==> src/rtl/serial_subtractor_pkg.sv <==
// Shared types and defaults for the bit-serial subtractor controller.
package serial_subtractor_pkg;

  localparam int SUB_WIDTH_DEFAULT = 8;

  typedef enum logic [1:0] {
    IDLE  = 2'd0,
    SHIFT = 2'd1,
    DONE  = 2'd2
  } sub_state_e;

endpackage

==> src/rtl/serial_subtractor_controller_cell.sv <==
// One-bit full subtractor used by the serial datapath (a - b - bin).
module full_subtractor_cell (
  input  logic a,
  input  logic b,
  input  logic bin,
  output logic diff,
  output logic bout
);

  assign diff = a ^ b ^ bin;
  assign bout = (~a & b) | (~(a ^ b) & bin);

endmodule

==> src/rtl/serial_subtractor_controller.sv <==
// Bit-serial subtractor, LSB first, one bit per clock; result is WIDTH cycles after start.
// Optional two's-complement overflow output enabled by defining SERIAL_SUB_OVERFLOW_EN.
//
// state | meaning
// IDLE  | waiting for Start_In; operands latched on accept
// SHIFT | one bit processed per edge, WIDTH edges total
// DONE  | one-cycle result-valid pulse, then back to IDLE
module serial_subtractor_controller
  import serial_subtractor_pkg::*;
#(
  parameter int WIDTH = SUB_WIDTH_DEFAULT
) (
  input  logic             Clock_In,
  input  logic             Reset_In,
  input  logic             Start_In,
  input  logic [WIDTH-1:0] Data_A_In,
  input  logic [WIDTH-1:0] Data_B_In,
  output logic             Busy_Out,
  output logic             Done_Out,
  output logic [WIDTH-1:0] Difference_Out,
  output logic             Borrow_Out
`ifdef SERIAL_SUB_OVERFLOW_EN
  ,
  output logic             Overflow_Out
`endif
);

  localparam int CNT_W = $clog2(WIDTH) + 1;
  localparam logic [CNT_W-1:0] CNT_LAST = CNT_W'(WIDTH - 1);

  sub_state_e       state, state_nxt;
  logic [WIDTH-1:0] a_sh;
  logic [WIDTH-1:0] b_sh;
  logic [CNT_W-1:0] bit_cnt;
  logic             borrow_q;
  logic             cell_diff;
  logic             cell_bout;
  logic             last_bit;

  assign last_bit = (bit_cnt == CNT_LAST);

  full_subtractor_cell u_cell (
    .a    (a_sh[0]),
    .b    (b_sh[0]),
    .bin  (borrow_q),
    .diff (cell_diff),
    .bout (cell_bout)
  );

  always_ff @(posedge Clock_In) begin
    if (Reset_In) state <= IDLE;
    else          state <= state_nxt;
  end

  always_comb begin
    state_nxt = state;
    unique case (state)
      IDLE:    if (Start_In) state_nxt = SHIFT;
      SHIFT:   if (last_bit) state_nxt = DONE;
      DONE:    state_nxt = IDLE;
      default: state_nxt = IDLE;
    endcase
  end

  // The minuend register doubles as the result register: each consumed
  // A bit at the bottom is replaced by its difference bit at the top.
  always_ff @(posedge Clock_In) begin
    if (Reset_In) begin
      a_sh           <= '0;
      b_sh           <= '0;
      bit_cnt        <= '0;
      borrow_q       <= 1'b0;
      Difference_Out <= '0;
      Borrow_Out     <= 1'b0;
`ifdef SERIAL_SUB_OVERFLOW_EN
      Overflow_Out   <= 1'b0;
`endif
    end else begin
      case (state)
        IDLE: begin
          if (Start_In) begin
            a_sh     <= Data_A_In;
            b_sh     <= Data_B_In;
            bit_cnt  <= '0;
            borrow_q <= 1'b0;
          end
        end
        SHIFT: begin
          a_sh     <= {cell_diff, a_sh[WIDTH-1:1]};
          b_sh     <= {1'b0, b_sh[WIDTH-1:1]};
          bit_cnt  <= bit_cnt + 1'b1;
          borrow_q <= cell_bout;
          if (last_bit) begin
            Difference_Out <= {cell_diff, a_sh[WIDTH-1:1]};
            Borrow_Out     <= cell_bout;
`ifdef SERIAL_SUB_OVERFLOW_EN
            // On the last bit a_sh[0]/b_sh[0] are the operand sign bits.
            Overflow_Out   <= (a_sh[0] != b_sh[0]) && (cell_diff != a_sh[0]);
`endif
          end
        end
        default: ;
      endcase
    end
  end

  assign Busy_Out = (state == SHIFT);
  assign Done_Out = (state == DONE);

endmodule

==> config.mk <==
export PLATFORM = ihp-sg13g2
export DESIGN_NAME = serial_subtractor_controller
export DESIGN_NICKNAME = d
export VERILOG_FILES = /design/src/rtl/serial_subtractor_pkg.sv /design/src/rtl/serial_subtractor_controller_cell.sv /design/src/rtl/serial_subtractor_controller.sv
export SDC_FILE = /design/constraint.sdc
export NUM_CORES = 1
export LEC_CHECK = 0
export BUFFER_PORTS_ARGS = -buffer_cell sg13g2_buf_4
export CELL_PAD_IN_SITES_DETAIL_PLACEMENT = 0
export CELL_PAD_IN_SITES_GLOBAL_PLACEMENT = 1
export CORE_ASPECT_RATIO = 1.4
export CORE_UTILIZATION = 41
export CTS_BUF_LIST = sg13g2_buf_4
export DETAILED_ROUTE_END_ITERATION = 8
export PLACE_DENSITY = 0.79
export SLEW_MARGIN = 30
export SYNTH_ARGS = -nofsm -noshare
export SYNTH_HDL_FRONTEND = slang
export SYNTH_SLANG_ARGS = --single-unit
==> constraint.sdc <==
create_clock -name Clock_In -period 1 [get_ports Clock_In]
set_clock_uncertainty 0.05 [all_clocks]
set_input_delay 0.2 -clock Clock_In [delete_from_list [all_inputs] [get_ports Clock_In]]
set_output_delay 0.2 -clock Clock_In [all_outputs]
set_load 0.01 [all_outputs]
==> ihp-sg13g2_excerpts/config.mk <==
# Some lines of ihp-sg13g2/config.mk
# The design's config.mk overrides what is set with ?=.
export DONT_USE_CELLS += \
sg13g2_lgcp_1 \
sg13g2_sighold \
sg13g2_slgcp_1 \
sg13g2_dfrbp_2
export MIN_ROUTING_LAYER    ?= Metal2
export MAX_ROUTING_LAYER    ?= Metal5
==> ihp-sg13g2_excerpts/tech.lef <==
# Some lines of ihp-sg13g2/lef/sg13g2_tech.lef
LAYER Metal2
  TYPE ROUTING ;
  DIRECTION VERTICAL ;
  PITCH 0.48 ;
  WIDTH 0.20 ;
END Metal2
LAYER Metal3
  TYPE ROUTING ;
  DIRECTION HORIZONTAL ;
  PITCH 0.42 ;
  WIDTH 0.20 ;
END Metal3
LAYER Metal4
  TYPE ROUTING ;
  DIRECTION VERTICAL ;
  PITCH 0.48 ;
  WIDTH 0.20 ;
END Metal4
LAYER Metal5
  TYPE ROUTING ;
  DIRECTION HORIZONTAL ;
  PITCH 0.42 ;
  WIDTH 0.20 ;
END Metal5
# Some lines of ihp-sg13g2/lef/sg13g2_stdcell.lef
SITE CoreSite
  CLASS CORE ;
  SIZE 0.48 BY 3.78 ;
END CoreSite
==> ihp-sg13g2_excerpts/setRC.tcl <==
# Some lines of ihp-sg13g2/setRC.tcl
# kohm/um and pF/um, for estimates until the routed wires are extracted.
set_layer_rc -layer Metal2 -resistance 2.53519E-03 -capacitance 1.69121E-04
set_layer_rc -layer Metal3 -resistance 1.54329E-03 -capacitance 1.82832E-04
set_layer_rc -layer Metal4 -resistance 6.31424E-04 -capacitance 1.66454E-04
set_layer_rc -layer Metal5 -resistance 6.84051E-04 -capacitance 8.57431E-05
set_wire_rc -signal -resistance 2.07259E-03 -capacitance 1.73072E-04
set_wire_rc -clock -resistance 2.48603E-03 -capacitance 1.44812E-04
==> ihp-sg13g2_excerpts/cells.lib <==
/* Parts of the Liberty data used for synthesis and timing (excerpt, values as in the source).
   Cells: for some kinds of gate, the type with the most total area after synthesis of run 1. It
   also covers part of the worst setup path after layout of run 1. Some of that path's arcs have
   their delay table, with only the index points near the path's slews and loads. Everything else is
   left out. */
/* ihp-sg13g2/lib/sg13g2_stdcell_typ_1p20V_25C.lib */
library (sg13g2_stdcell_typ_1p20V_25C) {
  delay_model : table_lookup;
  capacitive_load_unit (1,pf);
  leakage_power_unit : "1pW";
  time_unit : "1ns";
  voltage_unit : "1V";
  nom_temperature : 25;
  nom_voltage : 1.2;
  operating_conditions (sg13g2_stdcell_typ_1p20V_25C) {
    process : 1;
    temperature : 25;
    voltage : 1.2;
  }
  lu_table_template (TIMING_DELAY_7x7ds1) {
    variable_1 : input_net_transition;
    variable_2 : total_output_net_capacitance;
  }
  cell (sg13g2_buf_2) {
    area : 9.072;
    pin (X) {
      direction : "output";
      function : "A";
      timing () {
        related_pin : "A";
        timing_sense : positive_unate;
        timing_type : combinational;
        cell_fall (TIMING_DELAY_7x7ds1) {
          index_1 ("0.0186, 0.0966, 0.174");
          index_2 ("0.001, 0.0468, 0.078");
          values ( \
            "0.0610477, 0.122568, 0.157706", \
            "0.0973287, 0.160149, 0.195372", \
            "0.121182, 0.185907, 0.221283" \
          );
        }
      }
    }
    pin (A) {
      direction : "input";
      capacitance : 0.00261926;
    }
  }
  cell (sg13g2_buf_8) {
    area : 23.5872;
    pin (X) {
      direction : "output";
      function : "A";
      timing () {
        related_pin : "A";
        timing_sense : positive_unate;
        timing_type : combinational;
        cell_rise (TIMING_DELAY_7x7ds1) {
          index_1 ("0.0186, 0.0966");
          index_2 ("0.001, 0.1872");
          values ( \
            "0.0558704, 0.128711", \
            "0.0936785, 0.167695" \
          );
        }
      }
    }
    pin (A) {
      direction : "input";
      capacitance : 0.00856578;
    }
  }
  cell (sg13g2_dfrbpq_1) {
    area : 48.9888;
    cell_leakage_power : 510.516;
    pin (Q) {
      direction : "output";
      function : "IQ";
    }
    pin (CLK) {
      direction : "input";
      capacitance : 0.00276968;
    }
    pin (D) {
      direction : "input";
      capacitance : 0.00141962;
    }
    pin (RESET_B) {
      direction : "input";
      capacitance : 0.00508666;
    }
    ff (IQ,IQN) {
      clear : "RESET_B'";
      clocked_on : "CLK";
      next_state : "D";
    }
  }
  cell (sg13g2_dfrbpq_2) {
    area : 50.8032;
    pin (Q) {
      direction : "output";
      function : "IQ";
      timing () {
        related_pin : "CLK";
        timing_sense : non_unate;
        timing_type : rising_edge;
        cell_fall (TIMING_DELAY_7x7ds1) {
          index_1 ("0.0186, 0.0966");
          index_2 ("0.001, 0.0468");
          values ( \
            "0.166796, 0.229169", \
            "0.204373, 0.266674" \
          );
        }
      }
    }
    pin (CLK) {
      direction : "input";
      capacitance : 0.00277906;
    }
    pin (D) {
      direction : "input";
      capacitance : 0.00142328;
    }
    pin (RESET_B) {
      direction : "input";
      capacitance : 0.00513072;
    }
    ff (IQ,IQN) {
      clear : "RESET_B'";
      clocked_on : "CLK";
      next_state : "D";
    }
  }
  cell (sg13g2_inv_4) {
    area : 10.8864;
    pin (Y) {
      direction : "output";
      function : "!(A)";
      timing () {
        related_pin : "A";
        timing_sense : negative_unate;
        timing_type : combinational;
        cell_rise (TIMING_DELAY_7x7ds1) {
          index_1 ("0.0186, 0.0966");
          index_2 ("0.001, 0.0936, 0.156");
          values ( \
            "0.01671, 0.0844096, 0.127816", \
            "0.031066, 0.126824, 0.17191" \
          );
        }
      }
    }
    pin (A) {
      direction : "input";
      capacitance : 0.0112211;
    }
  }
  cell (sg13g2_mux2_1) {
    area : 18.144;
    cell_leakage_power : 246.339;
    pin (X) {
      direction : "output";
      function : "(!S*A0)+(S*A1)";
    }
    pin (A0) {
      direction : "input";
      capacitance : 0.00278055;
    }
    pin (A1) {
      direction : "input";
      capacitance : 0.00288461;
    }
    pin (S) {
      direction : "input";
      capacitance : 0.00505031;
    }
  }
  cell (sg13g2_nand2b_2) {
    area : 14.5152;
    pin (Y) {
      direction : "output";
      function : "!(!A_N*B)";
      timing () {
        related_pin : "A_N";
        timing_sense : positive_unate;
        timing_type : combinational;
        cell_fall (TIMING_DELAY_7x7ds1) {
          index_1 ("0.0186, 0.0966, 0.174");
          index_2 ("0.001, 0.0468, 0.078");
          values ( \
            "0.0842136, 0.188233, 0.254974", \
            "0.122387, 0.226631, 0.293458", \
            "0.148539, 0.254066, 0.320917" \
          );
        }
      }
    }
    pin (A_N) {
      direction : "input";
      capacitance : 0.00219968;
    }
    pin (B) {
      direction : "input";
      capacitance : 0.00561566;
    }
  }
  cell (sg13g2_nor2_1) {
    area : 7.2576;
    cell_leakage_power : 82.9235;
    pin (Y) {
      direction : "output";
      function : "!(A+B)";
    }
    pin (A) {
      direction : "input";
      capacitance : 0.00304068;
    }
    pin (B) {
      direction : "input";
      capacitance : 0.00291906;
    }
  }
}
; ---- Use of the excerpt's cells after synthesis of run 1
[synth_cell_usage]
columns = cell, n, area_um2
row1 = dfrbpq_1, 32, 1567.6
row2 = nor2_1, 40, 290.3
row3 = mux2_1, 15, 272.2
row4 = buf_8, 2, 47.2
row5 = buf_2, 3, 27.2
row6 = nand2b_2, 1, 14.5
row7 = types not in the excerpt (20), 81, 727.3
row8 = total, 174, 2946.3

; ---- Slew, load and delay along the final worst setup path of run 1
; Loads are pin plus wire capacitance. Wire resistance can move a delay away from a plain table lookup.
[layout_path_start]
path_type = register to output
launch_clk_at_ns = 0.2182
[layout_path_arcs]
columns = cell, arc, edges, wire_delay_in_ns, in_slew_ns, load_cap_pF, cell_delay_ns, t_out_ns
row1 = dfrbpq_2, CLK->Q, rise->fall, 0.0000, 0.0344, 0.0166, 0.1956, 0.4138
row2 = nand2b_2, A_N->Y, fall->fall, 0.0002, 0.0383, 0.0242, 0.1462, 0.5602
row3 = buf_2, A->X, fall->fall, 0.0005, 0.0888, 0.0152, 0.1131, 0.6738
row4 = inv_4, A->Y, fall->rise, 0.0002, 0.0370, 0.0139, 0.0304, 0.7044
row5 = buf_8, A->X, rise->rise, 0.0002, 0.0242, 0.0122, 0.0630, 0.7675
[layout_capture]
t_arrival_ns = 0.7676
required_time_ns = 0.7500
path_slack_ns = -0.0176

==> impl_metrics.csv, run 1 <==
group,metric,value,unit
critical_path,worst-endpoint-arrival,0.77,ns
placement,dpl_worst_slack,-0.0309,ns
pwr,cellLeakagePower,210,nW
floorplan,pin_count,30,
finish,leading_cell_type_in_the_layout_fill_and_taps_excluded,"sg13g2_buf_4",
timing,final_period_minus_worst_setup_slack,1.02,ns
critical_path,timing.critical_path.fanout_max,5,
worst_hold_path,worstHoldPathCells,2,
cts,clock_sinks,32,
pwr,p_per_area,684,nW/um2
routing,vias_per_cell,5.12,
timing,report.final.hold_viol_count,0,
run_status,violated_checks,"setup timing",
timing,fin_crit_sh,102,%
timing,setup_tns,-0.0176,ns
global_route,grt_start_max_net_pins,9,
synthesis,netlist.area_leader.share,53.2,%
synthesis,synth.largest_area_cell,"sg13g2_dfrbpq_1",
global_route,globalRouteTotalUtil,5.78,%
finish,fillCellCount,404,
timing,finalMaxSlewViolations,0,
critical_path,worst_setup_path_end_kind,"primary output",
synthesis,ys_ff_latch,32,
cts,cts_tree,"built",
global_route,grt_antenna_before_repair,0,
floorplan,floorplan.die.height,135,um
routing,drc_errors,0,
critical_path,rr_worst_depth,5,
worst_hold_path,worst_min_delay_path_class,"input port to flip-flop",
synthesis,synthSimpleGateAreaFrac,23.3,%
finish,insertedDiodeCount,0,
critical_path,worstSetupPathType,"flip-flop to primary output",
cts,worstSkewPairLatency,0.22,ns
placement,place_congestion,0.469,
timing,pins_over_their_fanout_limit,0,
finish,leading_cell_types_in_the_layout_fill_and_taps_excluded,"sg13g2_buf_4 (37), sg13g2_nor2_1 (36), sg13g2_tiehi (32)",
cts,cts.reportedPaths.clkPinSlew,0.04,ns
global_route,first_global_vias,1397,
timing,slew-limit-headroom,92.7,%
routing,first_iter_violations,69,
timing,worst_pin_slew,0.182,ns
placement,detailed_place_hpwl,4.26,mm
pwr,totalPowerFinal,2.69,mW
placement,post_dp_cell_area,3660,um2
critical_path,critPathLaunchType,"flip-flop",
cts,cts_htree_levels,3,
finish,layout-drive-gt1-share,24.6,%
routing,vias,1352,
flow_run,maxCapViolations,0,
critical_path,r2r_setup_slack,0,ns
synthesis,synthMuxAreaShare,9.24,%
routing,detailed_routing_iteration_count_for_the_pre_antenna_repair_pass,4,
floorplan,initial_core_util,42.2,%
floorplan,row_count,26,
run_status,run_status,"finished with violations",
routing,detail-route-antenna-nets,0,
synthesis,synth.yosys.seq_area_share,53.2,%
timing,unrepaired_setup_endpoints_after_global_routing,"yes",
floorplan,floorplan.die_area,14400,um2
timing,fmaxAchievable,983,MHz
finish,syn_to_final_growth,33.6,%
synthesis,synth_compound_gate_area_share,7.32,%
synthesis,post_synth.cell_area_avg,16.9,um2
synthesis,synthesis.yosys.warnings,1,
synthesis,post_synth_inst_count,174,
synthesis,synth_cell_types,26,
synthesis,dominant_combinational_cell_family_by_area_after_synthesis,"simple AND/OR/NAND/NOR gates",
timing,report.final.setup_viol,1,
floorplan,dieWidth,107,um
cts,tritoncts.num_buffers,9,
global_route,grt-ovfl-total,0,
floorplan,taps_inserted,0,
timing,fin_ws,-0.0176,ns
synthesis,synth_xor_area_share,0.985,%
routing,avgRoutedWirePerCell,20.9,um
cts,clockBufferDepth,2,
floorplan,core_area,6980,um2
synthesis,syn-cell-area,2950,um2
placement,dp_cells,248,
synthesis,post_synth_main_area_contributors,"sg13g2_dfrbpq_1 (53%), sg13g2_nor2_1 (9.9%), sg13g2_mux2_1 (9.2%)",
finish,finish.instance_area,3940,um2
cts,cts_root_buf,"sg13g2_buf_4",
global_route,wire_length_of_the_first_global_routing_pass,8.68,mm
routing,totalWireLength,5.53,mm
placement,io_buffers,29,
critical_path,data_required_critical_path,0.75,ns
finish,final_cells,264,
pwr,irDropWorstVdd,22100,uV
finish,nets,285,
## flip-flops by register name, summed over array words and instances, names as in the netlist
name	cells
bit_cnt	4
borrow_q	1
state	2
a_sh	8
b_sh	8
Difference_Out	8
Borrow_Out	1
## worst max-delay path, stage by stage, from the launching register on
cell	delay [ns]
sg13g2_dfrbpq_2	0.20
sg13g2_nand2b_2	0.15
sg13g2_buf_2	0.11
sg13g2_inv_4	0.03
sg13g2_buf_8	0.06
## report_power, final
part	internal [mW]	total, mW	switching, mW
Sequential	1.80	1.83	0.0281
Clock	0.328	0.612	0.284
Combinational	0.129	0.250	0.122
Total	2.26	2.69	0.434
## cell type report
type | instances | area (um2) | area share, %
Clock buffer | 9 | 131 | 3.32
Inverter | 5 | 32.7 | 0.830
Multi-Input combinational cell | 124 | 1250 | 31.8
Sequential cell | 32 | 1570 | 39.9
Tie cell | 32 | 232 | 5.90
Timing Repair Buffer | 62 | 719 | 18.3
## Yosys cell counts, drive strengths merged
cell type,n
or2,1
a22oi,7
a21o,1
tiehi,1
xor2,1
nand2,16
a21oi,12
buf,12
mux2,15
inv,5
nor2b,4
dfrbpq,32
o21ai,2
xnor2,1
and2,1
nand3,2
or3,1
nor2,41
nand2b,2
nor3,17
## routing by layer
layer | share of wire, % | vias up | wire length (um) | GRT usage (%)
Metal5 | 0 | - | 0 | 0
Metal4 | 1.8 | 0 | 99 | 0
Metal3 | 39 | 18 | 2170 | 8.19
Metal2 | 59 | 574 | 3260 | 15.8
Metal1 | - | 760 | - | -
## through the flow
stage                     hold WS, ns  utilization, %
after CTS                      0.0785            55.3
after detailed placement        0.242            52.4
after global routing           0.0705            56.4
final                          0.0884            56.4
after floorplan                 0.234               -
after global placement          0.239            52.4
## final timing paths
path,startpoint,to
worst min-delay path,Reset_In,Difference_Out[5]$_SDFFE_PP0P_
worst max register to register,state[1]$_SDFFE_PP0P_,a_sh[3]$_SDFFE_PP0P_
worst max-delay path,state[1]$_SDFFE_PP0P_,Busy_Out
worst min register to register,Difference_Out[5]$_SDFFE_PP0P_,Difference_Out[5]$_SDFFE_PP0P_
## logic make-up (layout without fill, tap and decap cells)
family,after synthesis,in the layout
multiplexers,15,15
AO/OA/AOI/OAI,22,22
flip-flops,32,32
buffers and inverters,17,76
XOR/XNOR,2,2
other,1,32
AND/OR/NAND/NOR,85,85
## timing repair
action,in CTS,in global routing
endpoints found under the hold margin,0,0
hold buffers,0,0
setup endpoints to repair,5,9
setup buffers,6,1
resized for setup,7,16
pin swaps,1,7
Power figures use the tool's default switching activity.
==> run 2, diff against run 1 <==
==> constraint.sdc (replaced) <==
create_clock -name Clock_In -period 0.85 [get_ports Clock_In]
set_clock_uncertainty 0.05 [all_clocks]
set_input_delay 0.17 -clock Clock_In [delete_from_list [all_inputs] [get_ports Clock_In]]
set_output_delay 0.17 -clock Clock_In [all_outputs]
set_load 0.01 [all_outputs]
==> run 2 against run 1 <==
Effect of this change:
- the run still ends with setup timing unresolved
- non-clock buffer count grew 3
- largest cell class unchanged
- die area is the same
- routed wire length shrank 3.2%
==> impl_metrics.csv, run 2 (synthesis gave the netlist of run 1 again) <==
group,metric,value,unit
critical_path,worst_setup_path_end_kind,"flip-flop",
timing,fmaxAchievable,996,MHz
floorplan,core_area,6980,um2
finish,layout-drive-gt1-share,37.2,%
global_route,wire_length_of_the_first_global_routing_pass,8.85,mm
flow_run,maxCapViolations,0,
finish,syn_to_final_growth,45.8,%
critical_path,worst-endpoint-arrival,1.05,ns
run_status,run_status,"finished with violations",
finish,layout.area.seq,1570,um2
global_route,grt-ovfl-total,0,
critical_path,worstSetupPathType,"flip-flop to flip-flop",
finish,leading_cell_type_in_the_layout_fill_and_taps_excluded,"sg13g2_buf_4",
finish,reg.largest.list,"Difference_Out: 8 flops, a_sh: 8 flops, b_sh: 8 flops",
worst_hold_path,worst_min_delay_path_class,"input port to flip-flop",
finish,fillCellCount,393,
floorplan,floorplan.die_area,14400,um2
finish,nets,288,
floorplan,initial_core_util,42.2,%
global_route,globalRouteTotalUtil,5.76,%
floorplan,pin_count,30,
cts,worstSkewPairLatency,0.22,ns
global_route,grt_antenna_before_repair,0,
critical_path,timing.critical_path.fanout_max,5,
timing,fin_crit_sh,118,%
routing,detailed_routing_iteration_count_for_the_pre_antenna_repair_pass,4,
routing,totalWireLength,5.35,mm
critical_path,timing.critical_path.mode_cell,"sg13g2_buf_8",
cts,cts_tree,"built",
routing,avgRoutedWirePerCell,19.5,um
timing,finalMaxSlewViolations,0,
run_status,violated_checks,"setup timing",
pwr,irDropWorstVdd,12200,uV
timing,pins_over_their_fanout_limit,0,
timing,report.final.hold_viol_count,0,
pwr,cellLeakagePower,191,nW
placement,detailed_place_hpwl,3.89,mm
critical_path,slowest_stage,"sg13g2_dfrbpq_2",
critical_path,critical_path.cell_chain,"nand2b_2 > buf_8 > buf_1 > buf_8 > mux2_1 > nor2_2 > nor3_2",
placement,io_buffers,29,
placement,place_congestion,0.489,
global_route,first_global_vias,1503,
finish,finalCoreUtilization,61.5,%
timing,slew-limit-headroom,93.5,%
cts,cts_root_buf,"sg13g2_buf_4",
cts,clockBufferDepth,2,
cts,postCtsHoldBufs,0,
critical_path,crit_path_largest_cell_delay,0.20,ns
routing,vias,1369,
timing,report.final.setup_viol,31,
pwr,p_per_area,769,nW/um2
floorplan,floorplan.die.height,135,um
finish,insertedDiodeCount,0,
critical_path,critPathLaunchType,"flip-flop",
timing,worst_pin_slew,0.162,ns
routing,detail-route-antenna-nets,0,
routing,first_iter_violations,109,
floorplan,taps_inserted,0,
floorplan,dieWidth,107,um
cts,cts.reportedPaths.clkPinSlew,0.04,ns
timing,whs,0.0701,ns
routing,drc_errors,0,
timing,unrepaired_setup_endpoints_after_global_routing,"yes",
cts,clock_sinks,32,
cts,tritoncts.num_buffers,9,
cts,cts_htree_levels,3,
critical_path,data_required_critical_path,0.89,ns
global_route,grt_start_max_net_pins,9,
floorplan,row_count,26,
timing,fin_ws,-0.154,ns
finish,leading_cell_types_in_the_layout_fill_and_taps_excluded,"sg13g2_buf_4 (37), sg13g2_tiehi (32), sg13g2_dfrbpq_1 (30)",
finish,multiInputGateArea,1380,um2
timing,final_period_minus_worst_setup_slack,1.00,ns
routing,vias_per_cell,5.00,
==> run 2: stage by stage <==
step / power (mW) / std cells / setup TNS, ns / setup slack [ns] / area (um2)
4_1_cts: 3.29 / 273 / -2.32 / -0.118 / 4140
5_1_grt: 3.43 / 274 / -4.48 / -0.203 / 4290
6_report: 3.30 / 274 / -2.71 / -0.154 / 4290
3_3_place_gp: 2.46 / 251 / -0.832 / -0.0674 / 3730
3_5_place_dp: 2.47 / 251 / -1.06 / -0.0862 / 3730
2_1_floorplan: 2.37 / 205 / -1.74 / -0.183 / 3230
==> run 2: worst max-delay path, delay by kind of cell, from the launching register on <==
kind / cells / cell delay (ns)
AND/OR/NAND/NOR: 3 / 0.25
buffers and inverters: 3 / 0.25
flip-flops: 1 / 0.20
multiplexers: 1 / 0.14
==> run 2: worst paths after layout <==
| check | end | slack (ns) | cells past startpoint | from |
|---|---|---|---|---|
| worst min-delay path | bit_cnt[3]$_SDFFE_PP0P_ | 0.07 | 2 | Reset_In |
| worst max register to register | b_sh[6]$_SDFFE_PP0P_ | -0.15 | 7 | state[1]$_SDFFE_PP0P_ |
| worst max-delay path | b_sh[6]$_SDFFE_PP0P_ | -0.15 | 7 | state[1]$_SDFFE_PP0P_ |
| worst min register to register | Difference_Out[5]$_SDFFE_PP0P_ | 0.25 | 2 | Difference_Out[5]$_SDFFE_PP0P_ |
==> run 2: power by group <==
group          switching (mW)  internal (mW)
sequential             0.0347           2.12
clock                   0.381          0.412
combinational           0.162          0.193
total                   0.578           2.72
==> run 2: timing repair <==
| item | in CTS | in global routing |
|---|---|---|
| setup buffers | 6 | 2 |
| resized for setup | 38 | 23 |
| setup endpoints to repair | 29 | 34 |
| pin swaps | 4 | 8 |
==> run 2: cell type report <==
| type | count | area share, % |
|---|---|---|
| clock buffer | 9 | 3.04 |
| clock inverter | 7 | 0.887 |
| inverter | 5 | 0.760 |
| multi-input combinational | 124 | 32.1 |
| sequential | 32 | 36.6 |
| tie | 32 | 5.41 |
| timing repair buffer | 65 | 21.2 |
==> run 2: per-layer routing <==
layer	share of wire [%]	vias to the layer above	track usage (%)	wire, um
Metal5	0	-	0	0
Metal4	1.4	0	0	75
Metal3	39	16	8.48	2100
Metal2	59	584	15.3	3180
Metal1	-	769	-	-
==> run 3, diff against run 2 <==
--- a/config.mk
+++ b/config.mk
@@ -12,7 +12,9 @@
 export CORE_UTILIZATION = 41
 export CTS_BUF_LIST = sg13g2_buf_4
 export DETAILED_ROUTE_END_ITERATION = 8
+export GPL_TIMING_DRIVEN = 0
 export PLACE_DENSITY = 0.79
+export SETUP_SLACK_MARGIN = 0.15
 export SLEW_MARGIN = 30
 export SYNTH_ARGS = -nofsm -noshare
 export SYNTH_HDL_FRONTEND = slang
==> run 3 against run 2 <==
Effect of this change:
- the flow still finishes with violations (setup timing)
- combinational power rose by 29%
- routed wire length rose by 25%
- critical path depth rose by 4
- count of clock-buffer cells in the layout did not move
- cell area rose by 15%
- core utilization rose by 9.4 points
- hold slack improved by 0.0078 ns
- highest routed layer unchanged
- non-clock buffer count rose by 21
- sequential cell count did not move
- first-iteration DRC count rose by 42%
- sequential share of layout area fell by 4.6 points
- critical endpoint unchanged
==> impl_metrics.csv, run 3 (synthesis gave the netlist of run 1 again) <==
group,metric,value,unit
pwr,irDropWorstVdd,3510,uV
critical_path,timing.critical_path.fanout_max,8,
cts,clockBufferDepth,2,
global_route,first_global_vias,1547,
timing,unrepaired_setup_endpoints_after_global_routing,"yes",
cts,postCtsHoldBufs,0,
finish,leading_cell_types_in_the_layout_fill_and_taps_excluded,"sg13g2_tiehi (32), sg13g2_buf_4 (28), sg13g2_buf_1 (27), sg13g2_nor2_1 (27), sg13g2_buf_8 (26)",
floorplan,dieWidth,107,um
timing,fmaxAchievable,826,MHz
timing,final_period_minus_worst_setup_slack,1.21,ns
timing,pins_over_their_fanout_limit,0,
floorplan,taps_inserted,0,
finish,reg.largest.list,"Difference_Out: 8 flops, a_sh: 8 flops, b_sh: 8 flops",
global_route,grt_antenna_before_repair,0,
flow_run,maxCapViolations,0,
critical_path,critPathLaunchType,"flip-flop",
cts,cts_root_buf,"sg13g2_buf_4",
pwr,p_per_area,692,nW/um2
timing,worst_pin_slew,0.235,ns
routing,totalWireLength,6.68,mm
critical_path,worst-path-buf-inv,8,
floorplan,core_area,6980,um2
routing,first_iter_violations,155,
global_route,grt_start_max_net_pins,9,
cts,cts_htree_levels,3,
routing,drt_metal2_wl,4.05,mm
critical_path,crit_path_end,"b_sh[6]$_SDFFE_PP0P_",
routing,drc_errors,0,
critical_path,rr_worst_depth,11,
timing,setup_tns,-10.22,ns
routing,avgRoutedWirePerCell,22.7,um
critical_path,crit_path_largest_cell_delay,0.18,ns
cts,cts_tree,"built",
run_status,run_status,"finished with violations",
floorplan,initial_core_util,42.2,%
pwr,totalPowerFinal,3.43,mW
placement,detailed_place_hpwl,4.26,mm
critical_path,worstSetupStartpoint,"state[1]$_SDFFE_PP0P_",
timing,report.final.setup_viol,34,
routing,vias_per_cell,5.13,
critical_path,cpLargestDelayFamily,"buffers and inverters",
routing,detailed_routing_iteration_count_for_the_pre_antenna_repair_pass,4,
routing,detail-route-antenna-nets,0,
critical_path,worstSetupPathType,"flip-flop to flip-flop",
routing,vias,1512,
critical_path,r2r_setup_slack,-0.36,ns
global_route,wire_length_of_the_first_global_routing_pass,10.1,mm
timing,fin_crit_sh,142,%
global_route,globalRouteTotalUtil,6.70,%
placement,io_buffers,28,
cts,clock_sinks,32,
worst_hold_path,worst_min_delay_path_class,"input port to flip-flop",
critical_path,timing.rr.end,"b_sh[6]$_SDFFE_PP0P_",
finish,insertedDiodeCount,0,
critical_path,worst-endpoint-arrival,1.26,ns
finish,nets,309,
critical_path,worst_setup_path_end_kind,"flip-flop",
finish,leading_cell_type_in_the_layout_fill_and_taps_excluded,"sg13g2_tiehi",
floorplan,pin_count,30,
timing,slew-limit-headroom,90.6,%
run_status,violated_checks,"setup timing",
timing,fin_ws,-0.360,ns
cts,tritoncts.num_buffers,9,
routing,wl_metal3,2.44,mm
routing,wl_metal4,193,um
finish,syn_to_final_growth,68.1,%
critical_path,critical_path.cell_chain,"buf_8 > buf_16 > buf_2 > buf_16 > or2_1 > buf_8 > buf_16 > buf_16 > buf_16 > nor2_2 > nor3_2",
placement,place_congestion,0.487,
critical_path,timing.critical_path.mode_cell,"sg13g2_buf_16",
timing,report.final.hold_viol_count,0,
critical_path,rr_startpoint,"state[1]$_SDFFE_PP0P_",
finish,layout-drive-gt1-share,40.7,%
timing,finalMaxSlewViolations,0,
placement,post_dp_cell_area,3770,um2
critical_path,slowest_stage,"sg13g2_dfrbpq_1",
cts,cts.reportedPaths.clkPinSlew,0.04,ns
cts,worstSkewPairLatency,0.23,ns
global_route,grt-ovfl-total,0,
floorplan,row_count,26,
critical_path,timing.critical_path.depth,11,
finish,finish.instance_area,4950,um2
pwr,cellLeakagePower,175,nW
floorplan,floorplan.die.height,135,um
floorplan,floorplan.die_area,14400,um2
critical_path,data_required_critical_path,0.90,ns
==> run 3: cell count changes in the layout (fill, tap and decap cells not counted), moves of 5 or more <==
cell and delta:
sg13g2_buf_4 -9, sg13g2_buf_16 +8, sg13g2_buf_2 -5, sg13g2_dfrbpq_1 -8, sg13g2_buf_1 +12, sg13g2_dfrbpq_2 +8, sg13g2_buf_8 +15
==> run 3: power by group <==
group,internal (mW),switching (mW)
registers,2.12,0.0359
logic,0.267,0.191
clock network,0.412,0.401
total,2.80,0.628
==> run 3: worst min-delay path: cells and delay by family <==
family / cells / cell delay (ns)
compound gates: 1 / 0.05
buf+inv: 1 / 0.06
simple gates: 1 / 0.04
==> run 3: worst min path at each step <==
stage | from | to | cells past startpoint
floorplan | Data_A_In[0] | a_sh[0]$_SDFFE_PP0P_ | 2
global placement | Difference_Out[5]$_SDFFE_PP0P_ | Difference_Out[5]$_SDFFE_PP0P_ | 2
detailed placement | Difference_Out[2]$_SDFFE_PP0P_ | Difference_Out[2]$_SDFFE_PP0P_ | 2
CTS | Data_A_In[0] | a_sh[0]$_SDFFE_PP0P_ | 3
global route | Data_A_In[0] | a_sh[0]$_SDFFE_PP0P_ | 3
finish | Data_A_In[0] | a_sh[0]$_SDFFE_PP0P_ | 3
==> run 3: metrics by stage <==
step / cells / setup WS [ns] / hold WS (ns) / util (%)
2_1_floorplan: 205 / -0.183 / 0.229 / -
3_3_place_gp: 233 / -0.330 / 0.238 / 52.9
3_5_place_dp: 244 / -0.677 / 0.244 / 54.0
4_1_cts: 285 / -0.359 / 0.0595 / 67.4
5_1_grt: 295 / -0.406 / 0.0735 / 70.9
6_report: 295 / -0.360 / 0.0780 / 70.9
==> run 3: area by class of cell <==
cell class	instances	area (um2)
clock buffers	9	131
multi-input cells	124	1390
inverters	5	39.9
fillers	325	2030
flip-flops and latches	32	1590
repair buffers	74	1280
plain buffers	12	261
tie cells	32	232
clock inverters	7	38.1
==> run 3: timing repair <==
item	in CTS	in global routing
setup buffers	25	10
pin swaps	19	11
endpoints found under the setup margin	43	43
resized for setup	82	23
==> run 3: per-layer routing <==
layer   up-vias  track usage, %  part of all wire [%]
Metal2      659            18.8                    61
Metal1      817               -                     -
Metal4        0               0                   2.9
Metal3       36            9.10                    37
Metal5        -               0                     0
